===== src/rtl/mem_port_arbiter.sv =====
// Shares one synchronous single-port memory between instruction fetch and load/store.
// Data wins ties unless fetch has been denied MAX_WAIT cycles in a row.
module mem_port_arbiter #(
   parameter int AW = 8,
   parameter int DW = 8,
   parameter logic [AW-1:0] DATA_BASE = AW'(128),
   parameter int MAX_WAIT = 4
) (
   input  logic          clk,
   input  logic          rst_n,
   input  logic          i_req,
   input  logic [AW-1:0] i_addr,
   output logic          i_gnt,
   output logic          i_rvalid,
   output logic [DW-1:0] i_rdata,
   output logic          i_stall,
   input  logic          d_req,
   input  logic          d_we,
   input  logic [AW-1:0] d_addr,
   input  logic [DW-1:0] d_wdata,
   output logic          d_gnt,
   output logic          d_rvalid,
   output logic [DW-1:0] d_rdata,
   output logic [AW-1:0] m_addr,
   output logic          m_we,
   output logic [DW-1:0] m_wdata,
   input  logic [DW-1:0] m_rdata
);

   localparam int CW = $clog2(MAX_WAIT + 1);
   localparam logic [CW-1:0] WAIT_MAX = CW'(MAX_WAIT);

   logic [CW-1:0] wait_cnt;
   logic          starved;
   logic [AW-1:0] data_addr;

   assign starved   = (wait_cnt == WAIT_MAX);
   assign data_addr = d_addr + DATA_BASE;

   // Grants are masked by reset so nothing reaches the memory while rst_n is low.
   always_comb begin
      i_gnt  = 1'b0;
      d_gnt  = 1'b0;
      m_addr = '0;
      m_we   = 1'b0;
      if (rst_n) begin
         if (i_req && (!d_req || starved)) begin
            i_gnt  = 1'b1;
            m_addr = i_addr;
         end else if (d_req) begin
            d_gnt  = 1'b1;
            m_addr = data_addr;
            m_we   = d_we;
         end
      end
   end

   assign i_stall = i_req & ~i_gnt;
   assign m_wdata = d_wdata;
   assign i_rdata = m_rdata;
   assign d_rdata = m_rdata;

   // Read strobes line up with the memory's one-cycle read latency.
   always_ff @(posedge clk or negedge rst_n) begin
      if (!rst_n) begin
         i_rvalid <= 1'b0;
         d_rvalid <= 1'b0;
         wait_cnt <= '0;
      end else begin
         i_rvalid <= i_gnt;
         d_rvalid <= d_gnt & ~d_we;
         if (i_gnt || !i_req)
            wait_cnt <= '0;
         else if (!starved)
            wait_cnt <= wait_cnt + 1'b1;
      end
   end

endmodule


===== config.mk =====
export PLATFORM = ihp-sg13g2
export DESIGN_NAME = mem_port_arbiter
export DESIGN_NICKNAME = d
export VERILOG_FILES = /design/src/rtl/mem_port_arbiter.sv
export SDC_FILE = /design/constraint.sdc
export NUM_CORES = 1
export LEC_CHECK = 0
export ABC_CLOCK_PERIOD_IN_PS = 800
export BUFFER_PORTS_ARGS = -buffer_cell sg13g2_buf_2
export CORE_AREA = 22 22 85 88
export CTS_CLUSTER_SIZE = 4
export DETAILED_ROUTE_END_ITERATION = 6
export DIE_AREA = 0 0 107 110
export PLACE_DENSITY = 0.55
export SLEW_MARGIN = 20
export SYNTH_ARGS = -nofsm -noshare
export SYNTH_HDL_FRONTEND = slang
export SYNTH_SLANG_ARGS = --single-unit

===== constraint.sdc =====
create_clock -name clk -period 0.8 [get_ports clk]
set_clock_uncertainty 0.15 [all_clocks]
set_input_delay 0.08 -clock clk [delete_from_list [all_inputs] [get_ports clk]]
set_output_delay 0.08 -clock clk [all_outputs]
set_load 0.01 [all_outputs]

==> results summary, run 1 <==
After the first detailed-routing iteration, the DRC count stood at 31. The slack of the worst reg-to-reg path is -0.21 ns. The minimum clock period after layout is approximately 1.2 ns. The clock network latency to the later pin of the worst-skew pair is approximately 0.14 ns. The synthesized area divided by synthesized cell count came out at between 10 and 15 µm². The path class of the tightest hold or removal check is input port to primary output. The cell count after synthesis is 75. The final setup violation count is 16. The synthesized netlist net count is around 110. The cell depth of the worst min-delay path is 0. Before antenna repair, the detailed router went through 4 iterations. The first-pass GRT wire length came out at 3320 µm. The worst min-delay path endpoint is m_wdata[5]. For this run, the post-layout net count is ~150. The top-area cell type share of the netlist area came out at between 30% and 40%. The accumulated negative setup slack came out at -4.75 ns. The count of pins over their slew limit is 0. STA classifies the critical path endpoint as a primary output. The proportion of layout cells with a drive suffix above 1 came out at between 40 and 50%.

The number of H-tree levels is 1. Row generation in the floorplan step produced 17 rows. Setup repair after global routing could not meet its margin everywhere. Entering global routing, the biggest net connects 9 pins. Of all cell types, the one taking the most synthesized area is sg13g2_dfrbpq_1. Routability-driven placement finished with a final weighted congestion of approximately 0.52. After synthesis, the cell types taking the most area are sg13g2_dfrbpq_1, sg13g2_buf_1, sg13g2_o21ai_1, sg13g2_nand2_1, sg13g2_inv_1. TritonCTS built the clock tree. The detailed router put a total of between 1000 and 1500 µm of wire on Metal2. The achievable clock frequency came out at between 800 and 900 MHz.

Combinational logic burns about a quarter of the power. The startpoint of the worst register-to-register path is wait_cnt[1]. The number of synthesized register bits is 5.

The power density over the cells came out at approximately 560 nW/µm². The data arrival time of the critical path came out at 0.95 ns. The via total after detailed routing is 462. The Metal3 wire length is between 900 and 1000 µm. Net switching is a little over a fifth of the power. The clock-pin slew reported for the worst setup and hold paths after clock tree synthesis is 0.04 ns. The post-layout total power came out at approximately 0.00067 W. The initial antenna violation count came out at 0. Summed over all layers, the routed wires come to 2370 µm. The depth of the worst register-to-register path is 7.

During placement, the flow inserted port buffers numbering 34. The share of total power in the clock network came out at about a fifth. The number of diodes added for antenna fixing came out at 0. The die covers around 12000 µm². The slew at the pin with the worst max-slew slack is ~0.15 ns. Dividing the detail-routed via count by the number of cells gives ~4.2.

After detailed routing, the number of remaining DRC violations is 0. The endpoint identified for the worst register-to-register timing path is d_rvalid. The synthesized netlist contains 15 unique library cells. The power spent charging and discharging nets is around 0.00014 W. The sequential share of the synthesized area came out at 30.8%. The headroom to the max-slew limit came out at a little over nine tenths. The post-layout instance count excluding filler cells came out at approximately 110. The critical path is of the flop to primary output type. Across all setup checks in the final design, the least slack found is -0.381 ns. The share of the core filled with cells is around 29%. The launching element of the worst setup path is wait_cnt[1]. Counting every sink on the clock net gives 5. Once detail routing completed, the nets flagged for antenna violations numbered 0. The share of the cycle needed by the critical path after routing came out at 148%. Clock tree synthesis inserted a total of 3 buffers.

The floorplan step defined a core boundary enclosing 4040 µm². The number of global-route vias before repair is 459. The starting density of the core came out at about a fifth. For this run, the number of Yosys warnings is 1. The height of the die is 110 µm.

The number of placed instances with taps included is 97. The synthesized area is 795 µm². The horizontal die dimension came out at between 100 and 150 µm. The worst hold path begins at d_wdata[5].

The maximum fanout encountered on the critical timing path came out at 8. The data required time of the critical path is 0.57 ns. The number of I/O pins is 75. The largest voltage drop on the vdd net is between 1.5 and 2 mV. The number of max-fanout violations in the final report is 0. The cell sitting at the root of the clock tree is a sg13g2_buf_2. Detailed placement ended at an HPWL of slightly above 2000 µm. The total global-route track usage is under 10%. The register share of total power is between 50% and 60%. The sum of overflow across all layers after global routing is 0. After detailed routing, the average wire length per cell comes to ~22 µm.

The run finished, with violations left. The design received a total of 0 well taps at floorplan. The checks that failed: setup timing. The max capacitance violation total is 0. The sum of Metal4 wire segment lengths after detailed routing is 35 µm. The worst setup path is launched from a flop. The total count of hold-check failures in the final report is 0.

Relative to the synthesized area, the layout overhead comes to 49.1%. The number of buffers between clock root and the deepest sink is 2. The reported leakage power came out at 182 nW.

The cell-internal power came out at roughly 0.00053 W.
## worst max path at each step
stage	end	slack, ns	cells past startpoint
after floorplan	m_addr[0]	-0.12	5
after global placement	m_addr[2]	-0.24	7
after CTS	m_addr[3]	-0.39	6
final	m_addr[1]	-0.38	6
after global routing	m_addr[6]	-0.48	6
after detailed placement	m_addr[3]	-0.24	6
## layout by cell type, fill, tap and decap left out, drive strengths merged
cell	synthesis	final
and2	2	2
o21ai	10	10
dlygate4sd3	0	1
buf	26	58
nand2b	2	2
nand2	9	9
nor2b	3	3
nor2	1	1
xnor2	2	2
nor3	1	1
a21oi	2	2
inv	11	12
nand3	1	1
dfrbpq	5	5
## timing repair
| action | CTS | global route |
|---|---|---|
| setup endpoints to repair | 15 | 16 |
| setup buffers | 5 | 4 |
| hold endpoints to repair | 1 | 0 |
| hold buffers | 1 | 0 |
| pin swaps | 4 | 2 |
| cloned | 0 | 0 |
| resized for setup | 6 | 4 |
## final cells by class
type                    count  area [µm²]
fillers                   302        2860
repair buffers             56         535
clock inverters             1        5.44
inverters                  11        61.7
multi-input cells          33         307
flip-flops and latches      5         249
clock buffers               3        27.2
## power by group through the flow
stage	combinational, W	clock, W	sequential [W]
after floorplan	0.0000901	0	0.000365
after global placement	0.000140	0	0.000362
after detailed placement	0.000143	0	0.000362
after CTS	0.000164	0.000142	0.000359
after global routing	0.000185	0.000162	0.000359
final	0.000169	0.000140	0.000359
## metrics by stage
stage,hold WS (ns),instance area (µm²),setup slack [ns]
6_report,0.0100,1180,-0.381
5_1_grt,0.0101,1180,-0.481
4_1_cts,0.0100,1140,-0.389
3_5_place_dp,0.0100,1020,-0.243
3_3_place_gp,0.0100,1020,-0.240
2_1_floorplan,-0.0172,797,-0.122
## critical path: stages, from the launching register on
cell,delay [ns]
sg13g2_dfrbpq_2,0.18
sg13g2_nand2b_1,0.08
sg13g2_o21ai_1,0.10
sg13g2_nand3_1,0.12
sg13g2_buf_4,0.13
sg13g2_o21ai_1,0.09
sg13g2_buf_2,0.11
## cells by family (layout without fill, tap and decap cells)
logic type      count (synthesis)  after routing  synth area share [%]
compound gates                 12             12                  13.7
flops                           5              5                  30.8
xor+xnor                        2              2                  3.65
buf+inv                        37             71                  32.4
simple gates                   19             19                  19.4
## per-layer routing
metal,GRT usage (%),vias to the layer above,share of wire [%]
Metal3,3.92,12,39
Metal4,0.123,0,1.5
Metal5,0,-,0
Metal2,7.48,175,59
Metal1,-,275,-
## cells in the mapped netlist
library cell      n
sg13g2_buf_2      1
sg13g2_dfrbpq_1   5
sg13g2_inv_1     11
sg13g2_nor2b_1    3
sg13g2_xnor2_1    2
sg13g2_o21ai_1   10
sg13g2_and2_1     2
sg13g2_buf_4      1
sg13g2_nor2_1     1
sg13g2_nand2b_1   2
sg13g2_a21oi_1    2
sg13g2_nand2_1    9
sg13g2_buf_1     24
sg13g2_nand3_1    1
sg13g2_nor3_1     1
## flip-flops by register name, summed over array words and instances, names as in the netlist
name / cells
d_rvalid: 1
wait_cnt: 3
i_rvalid: 1
No activity file was read; power rests on OpenSTA's default activity.
==> run 2, diff against run 1 <==
REMOVE_ABC_BUFFERS = 1   (was default)
==> run 2 against run 1 <==
  * The run still ends with setup timing unresolved
  * Sequential share of layout area is 0.71 points higher
  * Non-clock buffer count is 4 lower
  * Cell count is 3.7% lower
  * Register-to-register slack better by 0.04 ns
  * Worst hold slack hardly changed
  * Total power is 1.0% lower
  * Global-route usage is 0.50 points higher
  * Clock power is 3% higher
  * Flip-flop and latch count stayed put
  * Fmax is 1.3% lower
==> results summary, run 2 (same netlist as run 1, synthesis figures left out) <==
The count of pins over their slew limit came out at 0 (unchanged). The largest registers in the layout are wait_cnt (3), d_rvalid (1), i_rvalid (1). The slew at the pin with the worst max-slew slack came out at 0.172 ns (+0.0240 ns).

The path with the worst hold slack has its endpoint at m_wdata[3]. The achievable clock frequency is 835 MHz (-1.3%). The length of routed wiring on Metal2 is 1360 µm (-3.4%). The number of cell rows came to 17 (unchanged).

The initial antenna violation count is 0 (unchanged). The final RePlAce weighted congestion came out at 0.565 (+9.6%). The TritonCTS buffer count is 3 (unchanged). The number of tap cells added at floorplan came to 0 (unchanged). The number of flip-flops under the largest register name came out at 3 (unchanged). The headroom to the max-slew limit came out at 93.1% (-0.96 points). The worst setup path is launched from a flop. The stage delay of the slowest cell on the critical path is 0.18 ns (about the same). The remaining number of nets flagged by the antenna check after routing came out at 0 (unchanged).

The area overhead of the layout relative to synthesis is 43.2%. The half-perimeter wire length after detailed placement came out at 2310 µm (+14%). The total count of hold-check failures in the final report was 0 (unchanged).

The height of the die was 110 µm (unchanged). The leading cell type in the layout, fill and taps excluded is sg13g2_buf_2. The checks that failed: setup timing.

The total global-route track usage is 3.28% (+0.50 points). The max capacitance violation total came to 0 (unchanged). The path class of the tightest hold or removal check is input port to primary output. The worst hold margin is 0.0101 ns (+0.000121 ns).

The maximum fanout encountered on the critical timing path is 3 (-5). The worst register-to-register path ends at d_rvalid. The total wire length came out at 2770 µm (+17%).

The number of H-tree levels came out at 1 (unchanged). The buffers plus inverters on the worst setup path was 2 (unchanged). The final setup violation count is 16 (unchanged).

The minimum clock period after layout is 1.20 ns (+0.0161 ns). The filler cell count is 289 (-4.3%). Broken down by cell family, the worst path's largest delay share belongs to buffers and inverters. The share of the cycle needed by the critical path after routing came out at 150% (+2.0 points).

The buffer type at the clock tree root is sg13g2_buf_2. The number of diodes added for antenna fixing is 0 (unchanged). The placeable core area is 4040 µm² (unchanged). The depth of the worst register-to-register path came to 6 (-1). The library cells used most frequently in the layout, excluding fill and tap cells, are sg13g2_buf_2, sg13g2_buf_1, sg13g2_inv_1, sg13g2_o21ai_1, sg13g2_nand2_1. The slowest stage of the critical path is the sg13g2_dfrbpq_1 cell. The sum of Metal4 wire segment lengths after detailed routing is 13 µm (-63%). The number of nets in the layout is 143 (-2.7%). The via total after detailed routing came out at 493 (+6.7%). The worst register-to-register path begins at wait_cnt[2].

The count of input and output buffers came to 34 (unchanged). The data arrival time of the critical path is 0.97 ns (+0.02 ns). The first-iteration detailed-routing DRC count came out at 41 (+32%). The first-pass GRT wire length was 3890 µm (+17%). The total number of clock tree sinks is 5 (unchanged). The number of global-route vias before repair is 560 (+22%). The cell depth of the worst min-delay path came out at 0 (unchanged). The sum of overflow across all layers after global routing is 0 (unchanged). The data required time of the critical path is 0.57 ns (about the same).

The flow ran to the end, but the final reports show violations. The largest voltage drop on the vdd net came out at 2.51 mV (+33%). The power density over the cells came out at 581 nW/µm² (+3.1%). The critical path goes through nand2b_1 > o21ai_1 > nand3_1 > buf_2 > o21ai_1 > buf_2.

The number of max-fanout violations in the final report is 0 (unchanged). The proportion of layout cells with a drive suffix above 1 was 43.8% (-0.23 points). The slack of the worst reg-to-reg path is -0.17 ns (+0.04 ns). The reported leakage power is 187 nW (+2.6%). The number of I/O pins came out at 75 (unchanged). The total iterations of the first detailed-routing run came out at 4 (unchanged). The detailed-route DRC error count is 0 (unchanged). The number of buffers between clock root and the deepest sink came out at 2 (unchanged). The pin count of the biggest net entering global routing came out at 8 (-1). The horizontal die dimension is 107 µm (unchanged). The Metal3 wire length was 1400 µm (+50%). STA classifies the critical path endpoint as a primary output.

The via-per-instance ratio came to 4.70 (+11%). The largest register by flop count is wait_cnt. The critical path in this run is classified as flop to primary output. The share of the core filled with cells is 28.2% (-1.2 points).

The clock-pin slew reported for the worst setup and hold paths after clock tree synthesis was 0.04 ns (about the same). The least setup slack across all paths after layout came out at -0.397 ns (-0.0161 ns). The post-layout instance count excluding filler cells came out at 105 (-3.7%). Setup repair after global routing could not meet its margin everywhere. The clock network latency to the later pin of the worst-skew pair is 0.15 ns (about the same).

The startpoint identified for the worst hold timing path is d_wdata[3]. The routed wirelength normalized by instance count is 26.4 µm (+21%). The total die area came to 11800 µm² (unchanged). The number of placed instances with taps included came out at 97 (unchanged). The starting density of the core is 19.7% (unchanged). TritonCTS built the clock tree.
-- run 2: what timing repair did --
item	4_1_cts	5_1_grt
pin swaps	2	1
resized for setup	6	3
setup endpoints to repair	15	16
hold buffers	1	0
setup buffers	3	3
hold endpoints to repair	1	0
gates cloned	0	0
-- run 2: through the flow --
| stage | total power [W] | setup TNS, ns | setup slack, ns | area [µm²] |
|---|---|---|---|---|
| final | 0.000661 | -4.58 | -0.397 | 1140 |
| after global routing | 0.000697 | -6.14 | -0.514 | 1140 |
| after CTS | 0.000667 | -4.66 | -0.398 | 1120 |
| after detailed placement | 0.000504 | -2.76 | -0.235 | 1020 |
| after global placement | 0.000501 | -2.31 | -0.200 | 1020 |
| after floorplan | 0.000411 | -2.70 | -0.245 | 597 |
-- run 2: cell type report --
class                      count  area [µm²]  share of cell area [%]
sequential                     5         247                    21.7
timing repair buffer          52         490                    43.1
inverter                      11        61.7                    5.42
multi-input combinational     33         307                    27.0
clock inverter                 1        5.44                   0.478
clock buffer                   3        27.2                    2.39
-- run 2: layer usage --
layer   global-route usage [%]  vias to the layer above  share of wire, %
Metal1                       -                      268                 -
Metal2                    6.94                      219                49
Metal3                    6.21                        6                50
Metal4                       0                        0              0.47
Metal5                       0                        -                 0
-- run 2: worst max path at each step --
stage	cells past startpoint	to	startpoint	slack [ns]
global route	6	m_addr[0]	wait_cnt[1]	-0.51
CTS	6	m_addr[5]	wait_cnt[1]	-0.40
global placement	6	m_addr[1]	wait_cnt[1]	-0.20
detailed placement	6	m_addr[5]	wait_cnt[1]	-0.23
finish	6	m_addr[5]	wait_cnt[1]	-0.40
floorplan	4	m_addr[0]	wait_cnt[1]	-0.25
-- run 2: worst reg2reg max path, stage delays in order, from the launching register on --
cell	delay (ns)
sg13g2_dfrbpq_2	0.19
sg13g2_buf_1	0.07
sg13g2_nor2b_2	0.09
sg13g2_a21oi_2	0.08
sg13g2_buf_2	0.11
sg13g2_buf_1	0.07
sg13g2_nor2b_1	0.09
-- run 2: where the power goes --
group	internal, W	total, W	switching, W
logic	0.0000876	0.000159	0.0000709
registers	0.000354	0.000358	0.00000460
clock network	0.0000773	0.000144	0.0000667
total	0.000519	0.000661	0.000142
==> run 3, diff against run 2 <==
PLACE_DENSITY = default   (was 0.55)
==> run 3 against run 2 <==
  * The flow still finishes with violations (setup timing)
  * First-iteration DRC count fell by 32%
  * Combinational power rose by 6%
  * Worst setup slack got worse by 0.0031 ns
  * Die area did not move
  * Fmax fell by 0.26%
  * Critical endpoint is now m_addr[1]
==> results summary, run 3 (same netlist as run 1, synthesis figures left out) <==
The number of global-route vias before repair is 535 (-4.5%). Counting flops per register, the top entry is wait_cnt. Tracing the worst setup path back leads to its startpoint at wait_cnt[1]. The tightest min-delay check is of the input port to primary output type. The placeable core area came out at 4040 µm² (unchanged).

In this run the critical register-to-register path is launched from wait_cnt[1]. The length of routed wiring on Metal2 came out at 1510 µm (+11%). The post-layout instance count excluding filler cells is 107 (+1.9%).

The number of tap cells added at floorplan is 0 (unchanged). The first-iteration detailed-routing DRC count came out at 28 (-32%). The post-layout total power is 0.000664 W (+0.50%). The pin count of the biggest net entering global routing came out at 8 (unchanged). The max capacitance violation total was 0 (unchanged).

The via total after detailed routing came to 510 (+3.4%). Leaving out fill and tap cells, the most frequent cell in the layout is sg13g2_buf_2. The total global-route track usage is 3.45% (+0.17 points). The power density over the cells is 566 nW/µm² (-2.6%). The starting density of the core came to 19.7% (unchanged). The startpoint identified for the worst hold timing path is d_wdata[3]. The height of the die is 110 µm (unchanged). The count of pins over their slew limit came out at 0 (unchanged). The number of buffers between clock root and the deepest sink is 2 (unchanged). The largest voltage drop on the vdd net is 4.29 mV (+71%).

The maximum fanout encountered on the critical timing path came out at 6 (+3). The minimum clock period after layout came out at 1.20 ns (+0.00307 ns). The reported leakage power came out at 184 nW (-1.6%). The worst setup path is launched from a flop. The clock network latency to the later pin of the worst-skew pair is 0.14 ns (about the same). The data required time of the critical path is 0.57 ns (about the same). The final RePlAce weighted congestion is 0.587 (+3.9%).

The total die area came to 11800 µm² (unchanged). The total number of clock tree sinks is 5 (unchanged). The headroom to the max-slew limit came out at 94.7% (+1.6 points). The detailed-route DRC error count is 0 (unchanged). The post-route cell area is 1170 µm² (+3.2%). The number of diodes added for antenna fixing came out at 0 (unchanged). The filler cell count came out at 297 (+2.8%). The checks that failed: setup timing. The proportion of layout cells with a drive suffix above 1 came out at 45.8% (+2.0 points). The number of placed instances with taps included is 97 (unchanged). The number of max-fanout violations in the final report is 0 (unchanged).

STA classifies the critical path endpoint as a primary output. The number of flip-flops under the largest register name came to 3 (unchanged). The share of the cycle needed by the critical path after routing was 150% (+0.38 points). The slack of the worst reg-to-reg path was -0.21 ns (-0.04 ns).

The slew at the pin with the worst max-slew slack is 0.133 ns (-0.0389 ns). The data arrival time of the critical path came out at 0.97 ns (about the same). Relative to the synthesized area, the layout overhead comes to 47.7%. The sum of overflow across all layers after global routing came out at 0 (unchanged). The achievable clock frequency came out at 833 MHz (-0.26%). The number of H-tree levels came out at 1 (unchanged).

The TritonCTS buffer count is 3 (unchanged). The routed wirelength normalized by instance count came out at 27.4 µm (+3.9%). In the layout the commonest cells are sg13g2_buf_2, sg13g2_buf_1, sg13g2_inv_1, sg13g2_o21ai_1, sg13g2_nand2_1. The CTS tree is built.

The total wire length is 2930 µm (+5.9%). The first-pass GRT wire length is 4020 µm (+3.5%). The critical path is of the flop to primary output type. The final setup violation count came out at 16 (unchanged). Clock tree synthesis selected as its root buffer the cell sg13g2_buf_2. The horizontal die dimension is 107 µm (unchanged). The top routing layer in use is Metal3. The remaining number of nets flagged by the antenna check after routing came out at 0 (unchanged). The via-per-instance ratio is 4.77 (+1.5%). The total count of hold-check failures in the final report is 0 (unchanged).

The number of nets in the layout is 145 (+1.4%). The number of cell rows is 17 (unchanged). The sum of Metal4 wire segment lengths after detailed routing came out at 0 µm (-100%). The Metal3 wire length is 1420 µm (+1.5%).

The instance area at placement is 1020 µm² (+0.18%). The flow ran to the end, but the final reports show violations. The count of input and output buffers is 34 (unchanged). In the final layout, the registers with the most flip-flops are wait_cnt (3), d_rvalid (1), i_rvalid (1). The half-perimeter wire length after detailed placement came out at 2340 µm (+1.3%). The least setup slack across all paths after layout is -0.400 ns (-0.00307 ns).

Setup repair after global routing could not meet its margin everywhere. The clock-pin slew reported for the worst setup and hold paths after clock tree synthesis is 0.04 ns (about the same). The total iterations of the first detailed-routing run came out at 3 (-1).

The number of I/O pins came to 75 (unchanged). The initial antenna violation count is 0 (unchanged).
-- run 3: metrics by stage --
step | setup TNS [ns] | hold WS (ns) | setup WS (ns) | utilization [%]
2_1_floorplan | -2.70 | -0.0172 | -0.245 | -
3_3_place_gp | -2.39 | 0.0103 | -0.205 | 25.3
3_5_place_dp | -2.68 | 0.0103 | -0.236 | 25.3
4_1_cts | -4.72 | 0.0103 | -0.406 | 28.2
6_report | -4.87 | 0.0101 | -0.400 | 29.1
5_1_grt | -6.03 | 0.0104 | -0.499 | 29.1
-- run 3: final timing paths --
path                            cells after the start           to
max in group asynchronous                           2     d_rvalid
worst max-delay path                                6    m_addr[1]
worst min register to register                      2  wait_cnt[0]
worst min-delay path                                0   m_wdata[3]
worst max register to register                      6     i_rvalid
min in group asynchronous                           2  wait_cnt[1]
-- run 3: worst max-delay path, stage by stage, from the launching register on --
cell             delay [ns]
sg13g2_dfrbpq_1        0.17
sg13g2_nand2b_1        0.08
sg13g2_o21ai_1         0.11
sg13g2_nand3_1         0.14
sg13g2_buf_4           0.12
sg13g2_o21ai_1         0.09
sg13g2_buf_2           0.11
-- run 3: cell type report --
type	instances	area [µm²]	share of cell area (%)
Inverter	11	61.7	5.26
Sequential cell	5	247	21.0
Timing Repair Buffer	54	523	44.5
Clock inverter	1	5.44	0.464
Clock buffer	3	27.2	2.32
Multi-Input combinational cell	33	310	26.4
-- run 3: routing by layer --
metal | vias up | track usage (%)
Metal1 | 273 | -
Metal2 | 237 | 7.60
Metal3 | 0 | 6.31
Metal4 | 0 | 0
Metal5 | - | 0
-- run 3: power breakdown --
part           internal, W  switching, W
logic            0.0000928     0.0000750
clock network    0.0000772     0.0000615
registers         0.000354    0.00000381
-- run 3: repair_timing --
item / CTS / global route
pin swaps: 3 / 3
hold endpoints to repair: 1 / 0
setup buffers: 5 / 2
endpoints found under the setup margin: 15 / 16
hold buffers: 1 / 0
resized for setup: 6 / 6
